[config.mk]
export PLATFORM = asap7
export DESIGN_NAME = display_7_seg_mux
export DESIGN_NICKNAME = d
export VERILOG_FILES = /design/src/rtl/display_7_seg_pkg.sv /design/src/rtl/seg7_decoder.sv /design/src/rtl/display_7_seg_mux.sv
export SDC_FILE = /design/constraint.sdc
export NUM_CORES = 1
export LEC_CHECK = 0
export ABC_AREA = 1
export BUFFER_PORTS_ARGS = -buffer_cell BUFx2_ASAP7_75t_R
export CORE_MARGIN = 1
export CORE_UTILIZATION = 35
export CORNER = TC
export DETAILED_ROUTE_END_ITERATION = 7
export GPL_TIMING_DRIVEN = 0
export HOLD_SLACK_MARGIN = 8.0
export PLACE_DENSITY = 0.51
export SYNTH_ARGS = -nofsm -noshare
export SYNTH_HDL_FRONTEND = slang
export SYNTH_HIERARCHICAL = 1
export SYNTH_MINIMUM_KEEP_SIZE = 0
export SYNTH_SLANG_ARGS = --single-unit
[constraint.sdc]
# times in ps, capacitances in fF
create_clock -name i_Clk -period 370 [get_ports i_Clk]
set_clock_uncertainty 15 [all_clocks]
set_input_delay 74 -clock i_Clk [delete_from_list [all_inputs] [get_ports i_Clk]]
set_output_delay 74 -clock i_Clk [all_outputs]
set_load 5 [all_outputs]
[src/rtl/display_7_seg_pkg.sv]
// Segment encodings for the 7-segment mux driver, active-high, bit6 = a ... bit0 = g.
package display_7_seg_pkg;

    localparam logic [6:0] SEG_0    = 7'h7E;
    localparam logic [6:0] SEG_1    = 7'h30;
    localparam logic [6:0] SEG_2    = 7'h6D;
    localparam logic [6:0] SEG_3    = 7'h79;
    localparam logic [6:0] SEG_4    = 7'h33;
    localparam logic [6:0] SEG_5    = 7'h5B;
    localparam logic [6:0] SEG_6    = 7'h5F;
    localparam logic [6:0] SEG_7    = 7'h70;
    localparam logic [6:0] SEG_8    = 7'h7F;
    localparam logic [6:0] SEG_9    = 7'h7B;
    localparam logic [6:0] SEG_A    = 7'h77;
    localparam logic [6:0] SEG_B    = 7'h1F;
    localparam logic [6:0] SEG_C    = 7'h4E;
    localparam logic [6:0] SEG_D    = 7'h3D;
    localparam logic [6:0] SEG_E    = 7'h4F;
    localparam logic [6:0] SEG_F    = 7'h47;
    localparam logic [6:0] SEG_DASH = 7'h01;
    localparam logic [6:0] SEG_OFF  = 7'h00;

endpackage

[src/rtl/seg7_decoder.sv]
// Combinational nibble-to-segment decoder; non-decimal nibbles show a dash unless hex mode is on.
module seg7_decoder
    import display_7_seg_pkg::*;
(
    input  logic [3:0] nibble,
    input  logic       hex_mode,
    input  logic       blank,
    output logic [6:0] seg
);

    always_comb begin
        seg = SEG_OFF;
        if (!blank) begin
            case (nibble)
                4'h0: seg = SEG_0;
                4'h1: seg = SEG_1;
                4'h2: seg = SEG_2;
                4'h3: seg = SEG_3;
                4'h4: seg = SEG_4;
                4'h5: seg = SEG_5;
                4'h6: seg = SEG_6;
                4'h7: seg = SEG_7;
                4'h8: seg = SEG_8;
                4'h9: seg = SEG_9;
                4'hA: seg = hex_mode ? SEG_A : SEG_DASH;
                4'hB: seg = hex_mode ? SEG_B : SEG_DASH;
                4'hC: seg = hex_mode ? SEG_C : SEG_DASH;
                4'hD: seg = hex_mode ? SEG_D : SEG_DASH;
                4'hE: seg = hex_mode ? SEG_E : SEG_DASH;
                4'hF: seg = hex_mode ? SEG_F : SEG_DASH;
                default: seg = SEG_OFF;
            endcase
        end
    end

endmodule

[src/rtl/display_7_seg_mux.sv]
// Time-multiplexed N-digit 7-segment driver with ghosting guard, leading-zero
// blanking and frame-atomic value loading through a shadow register.
module display_7_seg_mux
    import display_7_seg_pkg::*;
#(
    parameter int NUM_DIGITS     = 4,
    parameter int CLKS_PER_DIGIT = 25000,
    parameter int BLANK_CLKS     = 250,
    parameter int SEG_ACTIVE_LOW = 1,
    parameter int DIG_ACTIVE_LOW = 1
) (
    input  logic                    i_Clk,
    input  logic                    i_Rst_L,
    input  logic [4*NUM_DIGITS-1:0] i_Digits,
    input  logic [NUM_DIGITS-1:0]   i_Dp,
    input  logic                    i_Load,
    input  logic                    i_Hex_Mode,
    input  logic                    i_Blank_Lead,
    output logic [6:0]              o_Seg,
    output logic                    o_Dp,
    output logic [NUM_DIGITS-1:0]   o_Digit_En,
    output logic                    o_Frame_Start
);

    localparam int CNT_W = $clog2(CLKS_PER_DIGIT);
    localparam int IDX_W = (NUM_DIGITS > 1) ? $clog2(NUM_DIGITS) : 1;
    localparam logic [CNT_W-1:0] CNT_LAST  = CNT_W'(CLKS_PER_DIGIT - 1);
    localparam logic [CNT_W-1:0] CNT_BLANK = CNT_W'(BLANK_CLKS);
    localparam logic [IDX_W-1:0] IDX_LAST  = IDX_W'(NUM_DIGITS - 1);
    localparam logic SEG_POL = (SEG_ACTIVE_LOW != 0);
    localparam logic DIG_POL = (DIG_ACTIVE_LOW != 0);

    logic [CNT_W-1:0]        cnt_p0;
    logic [IDX_W-1:0]        idx_p0;
    logic                    first_p0;
    logic [4*NUM_DIGITS-1:0] shadow_dig;
    logic [NUM_DIGITS-1:0]   shadow_dp;
    logic [4*NUM_DIGITS-1:0] frame_dig;
    logic [NUM_DIGITS-1:0]   frame_dp;

    logic [6:0]              seg_p1;
    logic                    dp_p1;
    logic [NUM_DIGITS-1:0]   en_p1;
    logic                    fs_p1;

    logic                    slot_end;
    logic                    frame_end;
    logic                    guard;
    logic [3:0]              cur_nib;
    logic                    cur_dp;
    logic                    cur_blank;
    logic                    zero_run;
    logic [NUM_DIGITS-1:0]   dig_sel;
    logic [6:0]              dec_seg;

    assign slot_end  = (cnt_p0 == CNT_LAST);
    assign frame_end = slot_end && (idx_p0 == IDX_LAST);
    assign guard     = (cnt_p0 < CNT_BLANK);

    // Walk from the most significant digit down so zero_run is "all digits from here up are zero".
    always_comb begin
        cur_nib   = 4'h0;
        cur_dp    = 1'b0;
        cur_blank = 1'b0;
        zero_run  = 1'b1;
        dig_sel   = '0;
        for (int k = NUM_DIGITS - 1; k >= 0; k--) begin
            zero_run = zero_run && (frame_dig[4*k +: 4] == 4'h0);
            if (idx_p0 == IDX_W'(k)) begin
                cur_nib    = frame_dig[4*k +: 4];
                cur_dp     = frame_dp[k];
                cur_blank  = i_Blank_Lead && (k != 0) && zero_run;
                dig_sel[k] = 1'b1;
            end
        end
    end

    seg7_decoder u_dec (
        .nibble   (cur_nib),
        .hex_mode (i_Hex_Mode),
        .blank    (cur_blank),
        .seg      (dec_seg)
    );

    // Stage p0 -> p1: scan state advance and registered pin drive.
    always_ff @(posedge i_Clk) begin
        if (!i_Rst_L) begin
            cnt_p0     <= '0;
            idx_p0     <= '0;
            first_p0   <= 1'b1;
            shadow_dig <= '0;
            shadow_dp  <= '0;
            frame_dig  <= '0;
            frame_dp   <= '0;
            seg_p1     <= {7{SEG_POL}};
            dp_p1      <= SEG_POL;
            en_p1      <= {NUM_DIGITS{DIG_POL}};
            fs_p1      <= 1'b0;
        end else begin
            cnt_p0   <= slot_end ? '0 : cnt_p0 + 1'b1;
            if (slot_end) begin
                idx_p0 <= frame_end ? '0 : idx_p0 + 1'b1;
            end
            first_p0 <= 1'b0;
            if (i_Load) begin
                shadow_dig <= i_Digits;
                shadow_dp  <= i_Dp;
            end
            // Frame only changes on a frame boundary, so a scan never mixes old and new values.
            if (first_p0 || frame_end) begin
                frame_dig <= shadow_dig;
                frame_dp  <= shadow_dp;
            end
            fs_p1 <= first_p0 || frame_end;
            if (guard) begin
                seg_p1 <= {7{SEG_POL}};
                dp_p1  <= SEG_POL;
                en_p1  <= {NUM_DIGITS{DIG_POL}};
            end else begin
                seg_p1 <= dec_seg ^ {7{SEG_POL}};
                dp_p1  <= cur_dp ^ SEG_POL;
                en_p1  <= dig_sel ^ {NUM_DIGITS{DIG_POL}};
            end
        end
    end

    assign o_Seg         = seg_p1;
    assign o_Dp          = dp_p1;
    assign o_Digit_En    = en_p1;
    assign o_Frame_Start = fs_p1;

endmodule

## Yosys cells after proc, flatten, opt, wreduce, memory -nomap -nowiden

Index checks and enable logic that the tools add are counted.

- Add/sub/neg operators: 2
- Multiply operators: 0
- Divide/modulo/power cells: 0
- Order comparisons: 1
- Equal/unequal tests: 19
- Shift operators: 0
- Multiplexer cells: 26
- Bitwise logic cells: 4
- Reduce and logical (&&, ||, !) cells: 14

Operators with widths:

| cell | number |
|---|---|
| $pmux 7 s16 | 1 |
| $mux 7 | 5 |
| $eq 4x4->1 const B | 8 |
| $eq 4x3->1 const B | 4 |
| $logic_not 4->1 | 4 |
| $mux 4 | 4 |
| $add 15x1->15 const B | 1 |
| $eq 15x15->1 const B | 1 |
| $lt 15x8->1 const B | 1 |
| $mux 1 | 13 |
| $eq 4x2->1 const B | 2 |
| $not 7->7 | 1 |
| $logic_and 1x1->1 | 6 |
| $mux 6 | 1 |
| $mux 5 | 1 |
| $eq 2x2->1 const B | 2 |
| $eq 4x1->1 const B | 1 |
| $not 4->4 | 1 |
| $reduce_or 2->1 | 2 |
| $add 2x1->2 const B | 1 |
| $eq 2x1->1 const B | 1 |
| $logic_not 2->1 | 1 |
| $mux 2 | 1 |
| $not 1->1 | 2 |
| $logic_or 1x1->1 | 1 |

- Register bits: 71
- Bits in latches: 0
- Bits in writable memories: 0
- Memory bits (read-only): 0
- Input bits: 25
- Output and inout port bits: 13
- Word-level logic and storage cells: 77
- Memories kept: 0

## Logic depth before layout (Yosys ltp)

Gate-level depths: netlist of the first run.

- Depth after elaboration: 9
- Mapped depth: 13
- Gate-level depth less buffers: 11

## By module

Netlist of the first run, hierarchy kept.

Modules (own cells, without submodules):

| module | times used | cells each | area each (um^2) | sequential area each (um^2) |
|---|---|---|---|---|
| display_7_seg_mux | 1 | 371 | 47.400 | 20.704 |
| seg7_decoder | 1 | 64 | 7.261 | 0.000 |

## Worst setup path before layout of the first run

Ideal clock, no wire load.

- Kind: register to register
- Start point: register idx_p0[0]
- End point: register seg_p1[1] (netlist: o_Seg[1])
- Library setup time: 20.8 ps
- Data arrival time: 310.7 ps
- Data required time: 334.2 ps
- Setup slack: 23.5 ps
- Stages on the path, launching flop included: 13
- Path buffers: 1
- Clock period less this slack: 346.5 ps
- Cells stage by stage: DFFHQNx1 > INVx1 > NOR2x1 > AO22x1 > AO221x1 > BUFx12f > INVx3 > NOR2x2 > NAND2x1 > NAND2x1 > NOR2x1 > AOI21x1 > NAND2x1

- Word-level cells in the longest chain between the ends: 9
- Elaborated cells between the ends (all ways): 31
- Those cells by class: eq/ne: 18; mux: 10; bitwise: 1; reduce/logical: 2

RTL lines:

| what | line | text |
|---|---|---|
| from (decl) | display_7_seg_mux.sv:34 | `logic [IDX_W-1:0] idx_p0;` |
| from (signal assigned) | display_7_seg_mux.sv:102 | `idx_p0 <= frame_end ? '0 : idx_p0 + 1'b1;` |
| $eq 2x2->1 | display_7_seg_mux.sv:69 | `if (idx_p0 == IDX_W'(k)) begin` |
| $mux 4 (3 in a row) | display_7_seg_mux.sv:69 |  |
| $mux 4 (*) | display_7_seg_mux.sv:69 |  |
| named net cur_nib[2] | display_7_seg_mux.sv:49 | `logic [3:0] cur_nib;` |
| $eq 4x4->1, or another cell as far along | seg7_decoder.sv:14 | `case (nibble)` |
| $pmux 7 s16 (*) | seg7_decoder.sv:14 |  |
| $mux 7 (*) | seg7_decoder.sv:13 | `if (!blank) begin` |
| named net dec_seg[1] | display_7_seg_mux.sv:54 | `logic [6:0] dec_seg;` |
| $not 7->7 (no source line) (*) | - |  |
| to (signal assigned) | display_7_seg_mux.sv:95 | `seg_p1 <= {7{SEG_POL}};` |
| to (signal assigned) | display_7_seg_mux.sv:116 | `seg_p1 <= {7{SEG_POL}};` |
| to (signal assigned) | display_7_seg_mux.sv:120 | `seg_p1 <= dec_seg ^ {7{SEG_POL}};` |
| to (decl) | display_7_seg_mux.sv:41 | `logic [6:0] seg_p1;` |

The timed path passes the listed nets; every way through them passes the cells marked *.
A chain may end at the register's enable or synchronous reset.

## Worst setup path after layout of the first run

Same ends and word-level chain as after synthesis.

==> results of run 1 <==
==> through the flow <==
stage / hold slack [ps] / cell area, µm²
final: 15.1 / 62.3
after global routing: 9.26 / 62.3
after CTS: 12.4 / 62.3
after detailed placement: 48.4 / 60.0
after global placement: 48.7 / 60.0
after floorplan: 45.6 / 54.7
==> flip-flops by register name, indices dropped and copies added, names as in the netlist <==
register       flops
frame_dp           4
o_Digit_En         4
first_p0           1
o_Seg              7
idx_p0             2
cnt_p0            15
o_Dp               1
shadow_dp          4
frame_dig         16
shadow_dig        16
o_Frame_Start      1
==> how the worst max path moves through the flow <==
stage               cells after the start      start  endpoint  slack [ps]
CTS                                    12  idx_p0[0]  o_Seg[1]          16
global route                           12  idx_p0[0]  o_Seg[1]           5
global placement                       12  idx_p0[0]  o_Seg[1]         -16
detailed placement                     12  idx_p0[0]  o_Seg[1]         -15
finish                                 12  idx_p0[0]  o_Seg[1]          18
floorplan                              12  idx_p0[0]  o_Seg[1]          23
==> kinds of logic (layout without fill, tap and decap cells) <==
kind of cell | Yosys count | in the layout
xor+xnor | 2 | 2
flops | 71 | 71
buf+inv | 101 | 153
simple gates | 144 | 144
compound gates | 117 | 117
==> repair_timing <==
action	CTS	global route
endpoints found under the setup margin	7	0
hold buffers	0	0
gates resized for setup	3	0
==> layout by cell type, fill, tap and decap left out, drive strengths merged <==
cell and n:
NOR2 28, AO22 4, AOI21 36, AND5 1, DFFHQN 71, AND3 15
NAND3 1, AND4 3, OA21 40, NAND2 74, AOI211 2, OR3 5
BUF 73, OAI21 23, XNOR2 2, OA22 2, AO221 2, AND2 8
NOR3 6, INV 80, OR2 3, AO21 8
==> metal layers <==
layer / wire length (µm) / track usage / vias up
M5: 24 / 0.0200 / 0
M1: - / - / 1466
M7: 0 / 0 / -
M3: 419 / 0.109 / 65
M2: 388 / 0.119 / 1721
M4: 48 / 0.0251 / 32
M6: 0 / 0 / 0
==> where the power goes <==
group          internal [W]  switching (W)
Sequential         0.000234     0.00000366
Clock              0.000115      0.0000803
Combinational     0.0000277      0.0000335
Total              0.000377       0.000117
==> cell type report <==
type	instances	area, µm²
Fill cell	768	88.6
Multi-Input combinational cell	263	27.9
Sequential cell	71	20.7
Inverter	80	3.85
Timing Repair Buffer	37	2.70
Tap cell	90	2.62
Buffer	21	2.26
Clock buffer	15	2.22
==> synth_stat cells <==
master    count
AO21x1        8
OAI21x1      23
NOR2x2        7
INVx3         2
NOR2x1       21
INVx2         2
BUFx2        11
AO22x1        4
NAND2x1      65
NAND2x2       9
OA22x2        2
DFFHQNx1     71
AND3x4        1
INVx4         1
NAND3x2       1
AOI211x1      2
XNOR2x2       2
AO221x1       2
AND2x2        7
BUFx3         4
AND4x1        3
BUFx6f        4
OR3x1         5
AND2x4        1
AND5x1        1
NOR3x1        6
OA21x2       40
INVx1        73
OR2x2         3
AOI21x1      36
AND3x1       14
BUFx12f       2
INVx8         2
==> results_dict.tcl, run 1 <==
set metrics [dict create \
    worstSetupPathType "reg2reg" \
    cts_buffers 9 \
    drt_pass1_iterations 2 \
    synthXorXnorAreaFrac 0.00587 \
    r2r-start "idx_p0[0]" \
    grt_max_degree 12 \
    ant_nets 0 \
    final_util 0.413 \
    syn_nets 460 \
    fin_tns_setup_ps 0 \
    clock_sinks 71 \
    hp-start "i_Dp[2]" \
    crit_required_ps 406 \
    grt_pass1_vias 3281 \
    synth.top_cell.area_share 0.379 \
    clk_latency_ps 64 \
    ys_types 33 \
    start_util 0.362 \
    fin_crit_ps 352 \
    rsz0062_at_grt "no" \
    yosysTopAreaCell "DFFHQNx1" \
    fin_crit_sh 0.952 \
    htree_levels 3 \
    finalPower_w 0.000494 \
    synthTopCellsByArea "DFFHQNx1 (38%), NAND2x1 (10%), AOI21x1 (7.7%), OA21x2 (7.5%), INVx1 (5.8%)" \
    syn_to_final_growth_pct 14.0 \
    wl_per_cell_um 1.53 \
    maxSlewViolCount 0 \
    synth_warnings 33 \
    synth_comb_area_leader "simple AND/OR/NAND/NOR gates" \
    synth-simple-area-share 0.264 \
    max_stage_delay_ps 81 \
    clock-root-buffer "BUFx4" \
    grt_first_pass_wirelength_mm 1.50 \
    final_cells 577 \
    syn_area_um2 54.7 \
    synth_compound_area_frac 0.240 \
    status "complete, no violations" \
    cp_max_fo 8 \
    dp_cells 562 \
    irDropWorstVdd_uv 2730 \
    cap_viol_max_count 0 \
    die_h_um 14.5 \
    cp-end-kind "flip-flop" \
    power_leakage_nw 56.5 \
    drive_above_1_share 0.320 \
    vias 3284 \
    hold_viol 0 \
    die_w_um 14.5 \
    rr_worst_depth 12 \
    crit_buf_inv 3 \
    dp.final_hpwl_um 691 \
    hold_depth 2 \
    drc 0 \
    core_um2 151 \
    nets 508 \
    clock_path_buffers 2 \
    place_congestion 0.553 \
    overflow 0 \
    fmax_mhz 2840 \
    postSynthAreaPerCell_um2 0.126 \
    start_kind "flip-flop" \
    seq_area_frac_synth 0.379 \
    setup_slack_ps 17.8 \
    diodes 0 \
    drt_iter0_drc 27 \
    synth.ff_latch_count 71 \
    synthCells 435 \
    p_per_area_nw_per_um2 7930 \
    place.port_buffers 37 \
    crit_slowest_cell "DFFHQNx2" \
    cp_common_cell "NAND2x1" \
    rows 45 \
    finalSetupViolCount 0 \
    r2r_slack_ps 18 \
    cp.arrival_ps 388 \
    cts_tree "done" \
    num_io_pins 38 \
    die-area_um2 210 \
    path_clk_slew_ps 23 \
    maxSlewHeadroom 0.750 \
    vias_per_cell 5.69 \
    hold_class "in2reg" \
    grt_util_all_layers 0.0558 \
    crit_family "simple AND/OR/NAND/NOR gates" \
    hold_end "shadow_dp[2]" \
    worst_pin_slew_ps 79.9 \
    cts_setup_buffers 0 \
    dp_slack_ps -15.1 \
    r2r_end "o_Seg[1]" \
    synth_adder_area_share 0 \
    worstPathCellList "INVx2, NOR2x2, AO22x1, AO221x1, BUFx12f, INVx3, NOR2x2, NAND2x1, NAND2x1, NOR2x1, AOI21x1, NAND2x1" \
    drt_wl_total_um 880 \
]
No activity file was read; power rests on OpenSTA's default activity.
==> inputs of run 2 (changes only) <==
--- a/config.mk
+++ b/config.mk
@@ -14,8 +14,7 @@
 export GPL_TIMING_DRIVEN = 0
 export HOLD_SLACK_MARGIN = 8.0
 export PLACE_DENSITY = 0.51
+export SLEW_MARGIN = 20
 export SYNTH_ARGS = -nofsm -noshare
 export SYNTH_HDL_FRONTEND = slang
-export SYNTH_HIERARCHICAL = 1
-export SYNTH_MINIMUM_KEEP_SIZE = 0
 export SYNTH_SLANG_ARGS = --single-unit
==> results_dict.tcl, run 2 <==
set metrics [dict create \
    ctsResizeCount 0 \
    fin_tns_setup_ps 0 \
    top_regs "frame_dig (16), shadow_dig (16), cnt_p0 (15)" \
    core_um2 149 \
    rsz0062_at_grt "no" \
    nets 484 \
    cts_buffers 9 \
    synth.ff_latch_count 71 \
    hold_class "in2reg" \
    synth_comb_area_leader "simple AND/OR/NAND/NOR gates" \
    synth_compound_area_frac 0.238 \
    die_h_um 14.3 \
    cp_max_fo 6 \
    synth_adder_area_share 0 \
    syn_to_final_growth_pct 13.4 \
    cts_hold_buf 0 \
    drc 0 \
    irDropWorstVdd_uv 1920 \
    vias_per_cell 5.73 \
    ys_types 31 \
    place.port_buffers 36 \
    start_util 0.357 \
    seq_area_frac_synth 0.390 \
    clock_sinks 71 \
    clock_path_buffers 2 \
    dr_wl_m3_um 371 \
    synthCells 412 \
    cts_setup_buffers 0 \
    m2_length_um 389 \
    clock-root-buffer "BUFx4" \
    clk_latency_ps 63 \
    die-area_um2 205 \
    synth.top_cell.area_share 0.390 \
    htree_levels 3 \
    die_w_um 14.3 \
    yosysMostFrequentCell "DFFHQNx1" \
    grt_first_pass_wirelength_mm 1.43 \
    maxSlewHeadroom 0.746 \
    postSynth.asyncResetShare 0 \
    syn_nets 437 \
    synth_warnings 1 \
    wl_per_cell_um 1.50 \
    cp.arrival_ps 349 \
    final_common_cell "DFFHQNx1" \
    route.m4.wl_um 45 \
    synth-simple-area-share 0.268 \
    grt_max_degree 12 \
    ant_nets 0 \
    cap_viol_max_count 0 \
    finalSetupViolCount 0 \
    yosysTopAreaCell "DFFHQNx1" \
    drt_pass1_iterations 3 \
    drt_wl_total_um 833 \
    synthXorXnorAreaFrac 0.00604 \
    yosys-top-cells-count "DFFHQNx1 (71), INVx1 (68), OA21x2 (50), NAND2x1 (44), OAI21x1 (30)" \
    fmax_mhz 3250 \
    num_io_pins 38 \
    synth_ff_type "DFFHQNx1" \
    start_kind "flip-flop" \
    status "complete, no violations" \
    diodes 0 \
    maxSlewViolCount 0 \
    worst_pin_slew_ps 81.4 \
    vias 3174 \
    fin_crit_ps 307 \
    drt_iter0_drc 73 \
    crit_required_ps 412 \
    hold_ws_ps 16.4 \
    power_leakage_nw 51.8 \
    postSynthAreaPerCell_um2 0.129 \
    hold_viol 0 \
    synthTopCellsByArea "DFFHQNx1 (39%), OA21x2 (9.6%), NAND2x1 (7.2%), OAI21x1 (6.6%), INVx1 (5.6%)" \
    mostFrequentLayoutCells "DFFHQNx1 (71), INVx1 (68), OA21x2 (50), BUFx2 (47), NAND2x1 (44)" \
    grt_pass1_vias 3138 \
    dp.final_hpwl_um 655 \
    drive_above_1_share 0.319 \
    syn_area_um2 53.1 \
    overflow 0 \
    grt_util_all_layers 0.0543 \
    final_util 0.404 \
    path_clk_slew_ps 23 \
    cp-end-kind "flip-flop" \
    worstSetupPathType "reg2reg" \
    place_congestion 0.529 \
    p_per_area_nw_per_um2 7820 \
    fin_crit_sh 0.831 \
    rows 45 \
    cts_tree "done" \
    num-fill-cells 778 \
]
[run 2: final timing paths]
kind               start            to  slack, ps  cells past startpoint
max            cnt_p0[3]      o_Seg[2]         63                      8
min              i_Dp[1]  shadow_dp[1]         16                      2
max reg2reg    cnt_p0[3]      o_Seg[2]         63                      8
min reg2reg  frame_dp[0]   frame_dp[0]         37                      1
[run 2: metal layers]
layer	up-vias	part of all wire	global-route usage
M1	1411	-	-
M2	1660	0.47	0.127
M3	77	0.45	0.0964
M4	26	0.054	0.0205
M5	0	0.031	0.0231
M6	0	0	0
M7	-	0	0
[run 2: logic make-up after synthesis]
family                    count (synthesis)
xor gates and xnor gates                  2
buffers and inverters                    89
AOI/OAI and AO/OA                       115
and+or+nand+nor                         135
DFF                                      71
[run 2: area by class of cell]
| cell class | count | area, µm² | area share |
|---|---|---|---|
| inverter | 71 | 3.22 | 0.0535 |
| tap | 90 | 2.62 | 0.0436 |
| buffer | 18 | 1.97 | 0.0327 |
| multi-input combinational | 252 | 27.2 | 0.452 |
| clock inverter | 1 | 0.0729 | 0.00121 |
| sequential | 71 | 20.7 | 0.344 |
| clock buffer | 15 | 1.79 | 0.0298 |
| timing repair buffer | 36 | 2.62 | 0.0436 |
[run 2: power by group]
part	internal (W)	leakage, nW	total (W)	switching [W]
registers	0.000235	15.8	0.000242	0.00000706
logic	0.0000273	33.6	0.0000607	0.0000334
clock network	0.0000886	2.34	0.000168	0.0000795
[run 2: worst max-delay path: stages (launching register included)]
cell      delay, ps
DFFHQNx1         71
OR3x1            43
NOR2x1           22
INVx1            11
AO21x1           26
AOI21x1          41
INVx2            23
NOR2x2           29
OAI21x1          17
[run 2: metrics by stage]
stage          setup slack, ps  power [W]  cell area, µm²  std cells
6_report                  62.7   0.000471            60.2        554
2_1_floorplan             82.2   0.000303            53.1        412
4_1_cts                   60.2   0.000475            60.2        554
3_3_place_gp              63.0   0.000313            58.4        538
5_1_grt                   47.0   0.000486            60.2        554
3_5_place_dp              61.9   0.000313            58.4        538
==> inputs of run 3 (changes only) <==
==> constraint.sdc (replaced) <==
# times in ps, capacitances in fF
create_clock -name i_Clk -period 315 [get_ports i_Clk]
set_clock_uncertainty 15 [all_clocks]
set_input_delay 63 -clock i_Clk [delete_from_list [all_inputs] [get_ports i_Clk]]
set_output_delay 63 -clock i_Clk [all_outputs]
set_load 5 [all_outputs]
==> results_dict.tcl, run 3 (synthesis gave the netlist of run 2 again) <==
set metrics [dict create \
    status "complete, no violations" \
    htree_levels 3 \
    die_w_um 14.3 \
    overflow 0 \
    grt_first_pass_wirelength_mm 1.46 \
    drive_above_1_share 0.350 \
    drc 0 \
    wl_per_cell_um 1.47 \
    hp-start "i_Rst_L" \
    cts_tree "done" \
    m2_length_um 395 \
    dp.final_hpwl_um 655 \
    final_cells 576 \
    clock_path_buffers 2 \
    crit_required_ps 350 \
    rsz0062_at_grt "yes" \
    crit_slowest_cell "DFFHQNx1" \
    num-fill-cells 771 \
    hold_viol 0 \
    dr_wl_m3_um 379 \
    cp_common_cell "AOI21x1" \
    clock-root-buffer "BUFx4" \
    rows 45 \
    syn_to_final_growth_pct 16.6 \
    nets 506 \
    maxSlewViolCount 0 \
    fin_tns_setup_ps 0 \
    die-area_um2 205 \
    final_common_cell "DFFHQNx1" \
    crit_start "cnt_p0[1]" \
    p_per_area_nw_per_um2 9010 \
    mostFrequentLayoutCells "DFFHQNx1 (71), INVx1 (68), BUFx2 (66), OA21x2 (50), NAND2x1 (44)" \
    fin_crit_ps 305 \
    worstSetupPathType "reg2reg" \
    drt_wl_total_um 844 \
    hold_class "in2reg" \
    start_kind "flip-flop" \
    path_clk_slew_ps 22 \
    fin_crit_sh 0.968 \
    crit_family "simple AND/OR/NAND/NOR gates" \
    grt_max_degree 12 \
    clk_latency_ps 63 \
    dp_cells 538 \
    place.port_buffers 36 \
    vias_per_cell 5.63 \
    cp-end-kind "flip-flop" \
    maxSlewHeadroom 0.821 \
    route.m4.wl_um 42 \
    highest_layer "M5" \
    place_congestion 0.529 \
    core_um2 149 \
    vias 3241 \
    clock_sinks 71 \
    grt_pass1_vias 3188 \
    drt_iter0_drc 58 \
    cts_buffers 9 \
    r2r-start "cnt_p0[1]" \
    fmax_mhz 3280 \
    top_regs "frame_dig (16), shadow_dig (16), cnt_p0 (15)" \
    drt_pass1_iterations 3 \
    num_io_pins 38 \
    worst_pin_slew_ps 57.3 \
    max_stage_delay_ps 63 \
    dp_slack_ps 6.86 \
    start_util 0.357 \
    cap_viol_max_count 0 \
    setup_slack_ps 10.1 \
    crit_buf_inv 2 \
    cp_max_fo 10 \
    cp.arrival_ps 340 \
    worstPathCellList "OR2x2, NOR2x2, AND2x2, INVx1, NOR2x1, AOI21x1, BUFx3, OAI21x1, AOI21x1" \
    finalSetupViolCount 0 \
    die_h_um 14.3 \
    irDropWorstVdd_uv 2270 \
    grt_util_all_layers 0.0550 \
    diodes 0 \
    ant_nets 0 \
    power_leakage_nw 53.5 \
]
==> run 3: cell count changes in the layout (fill, tap and decap cells not counted), sizes merged <==
cell  change
BUF      +22
==> run 3: metal layers <==
layer / global-route usage / vias to the layer above
M5: 0.0235 / 0
M1: - / 1455
M7: 0 / -
M2: 0.128 / 1685
M4: 0.0197 / 26
M3: 0.0987 / 75
M6: 0 / 0
==> run 3: metrics by stage <==
step,utilization,total power (W),hold WS [ps],instance area (µm²)
after floorplan,-,0.000355,35.5,53.1
after global placement,0.392,0.000368,37.8,58.4
after detailed placement,0.392,0.000368,37.9,58.4
after CTS,0.414,0.000562,15.9,61.7
after global routing,0.416,0.000576,15.4,61.9
final,0.416,0.000558,17.6,61.9
==> run 3: area by class of cell <==
cell class / instances / area [µm²] / area share
plain buffers: 18 / 2.01 / 0.0325
clock buffers: 15 / 1.79 / 0.0290
clock inverters: 1 / 0.0729 / 0.00118
inverters: 71 / 3.22 / 0.0520
multi-input cells: 252 / 27.2 / 0.440
flip-flops and latches: 71 / 20.7 / 0.334
well taps: 90 / 2.62 / 0.0424
repair buffers: 58 / 4.26 / 0.0688
==> run 3: report_power, final <==
part	switching (W)	internal (W)	leakage, nW
sequential	0.00000831	0.000276	15.8
clock	0.0000933	0.000104	2.34
combinational	0.0000403	0.0000356	35.4
==> run 3: worst paths after layout <==
kind / endpoint / depth (start not counted) / slack (ps)
setup / recovery: frame_dig[11] / 9 / 10
hold / removal: first_p0 / 2 / 18
setup reg to reg: frame_dig[11] / 9 / 10
hold reg to reg: frame_dp[0] / 1 / 37
==> run 3: worst register-to-register path, stage delays in order, from the launching register on <==
cell and delay [ps]:
DFFHQNx1 63, OR2x2 32, NOR2x2 19, AND2x2 27, INVx1 10, NOR2x1 23
AOI21x1 32, BUFx3 40, OAI21x1 17, AOI21x1 14
==> run 3: what timing repair did <==
action                                 4_1_cts  5_1_grt
setup buffers                                0        2
endpoints found under the hold margin       20        0
gates resized for setup                      0        2
setup endpoints to repair                    0       26
hold buffers                                20        0
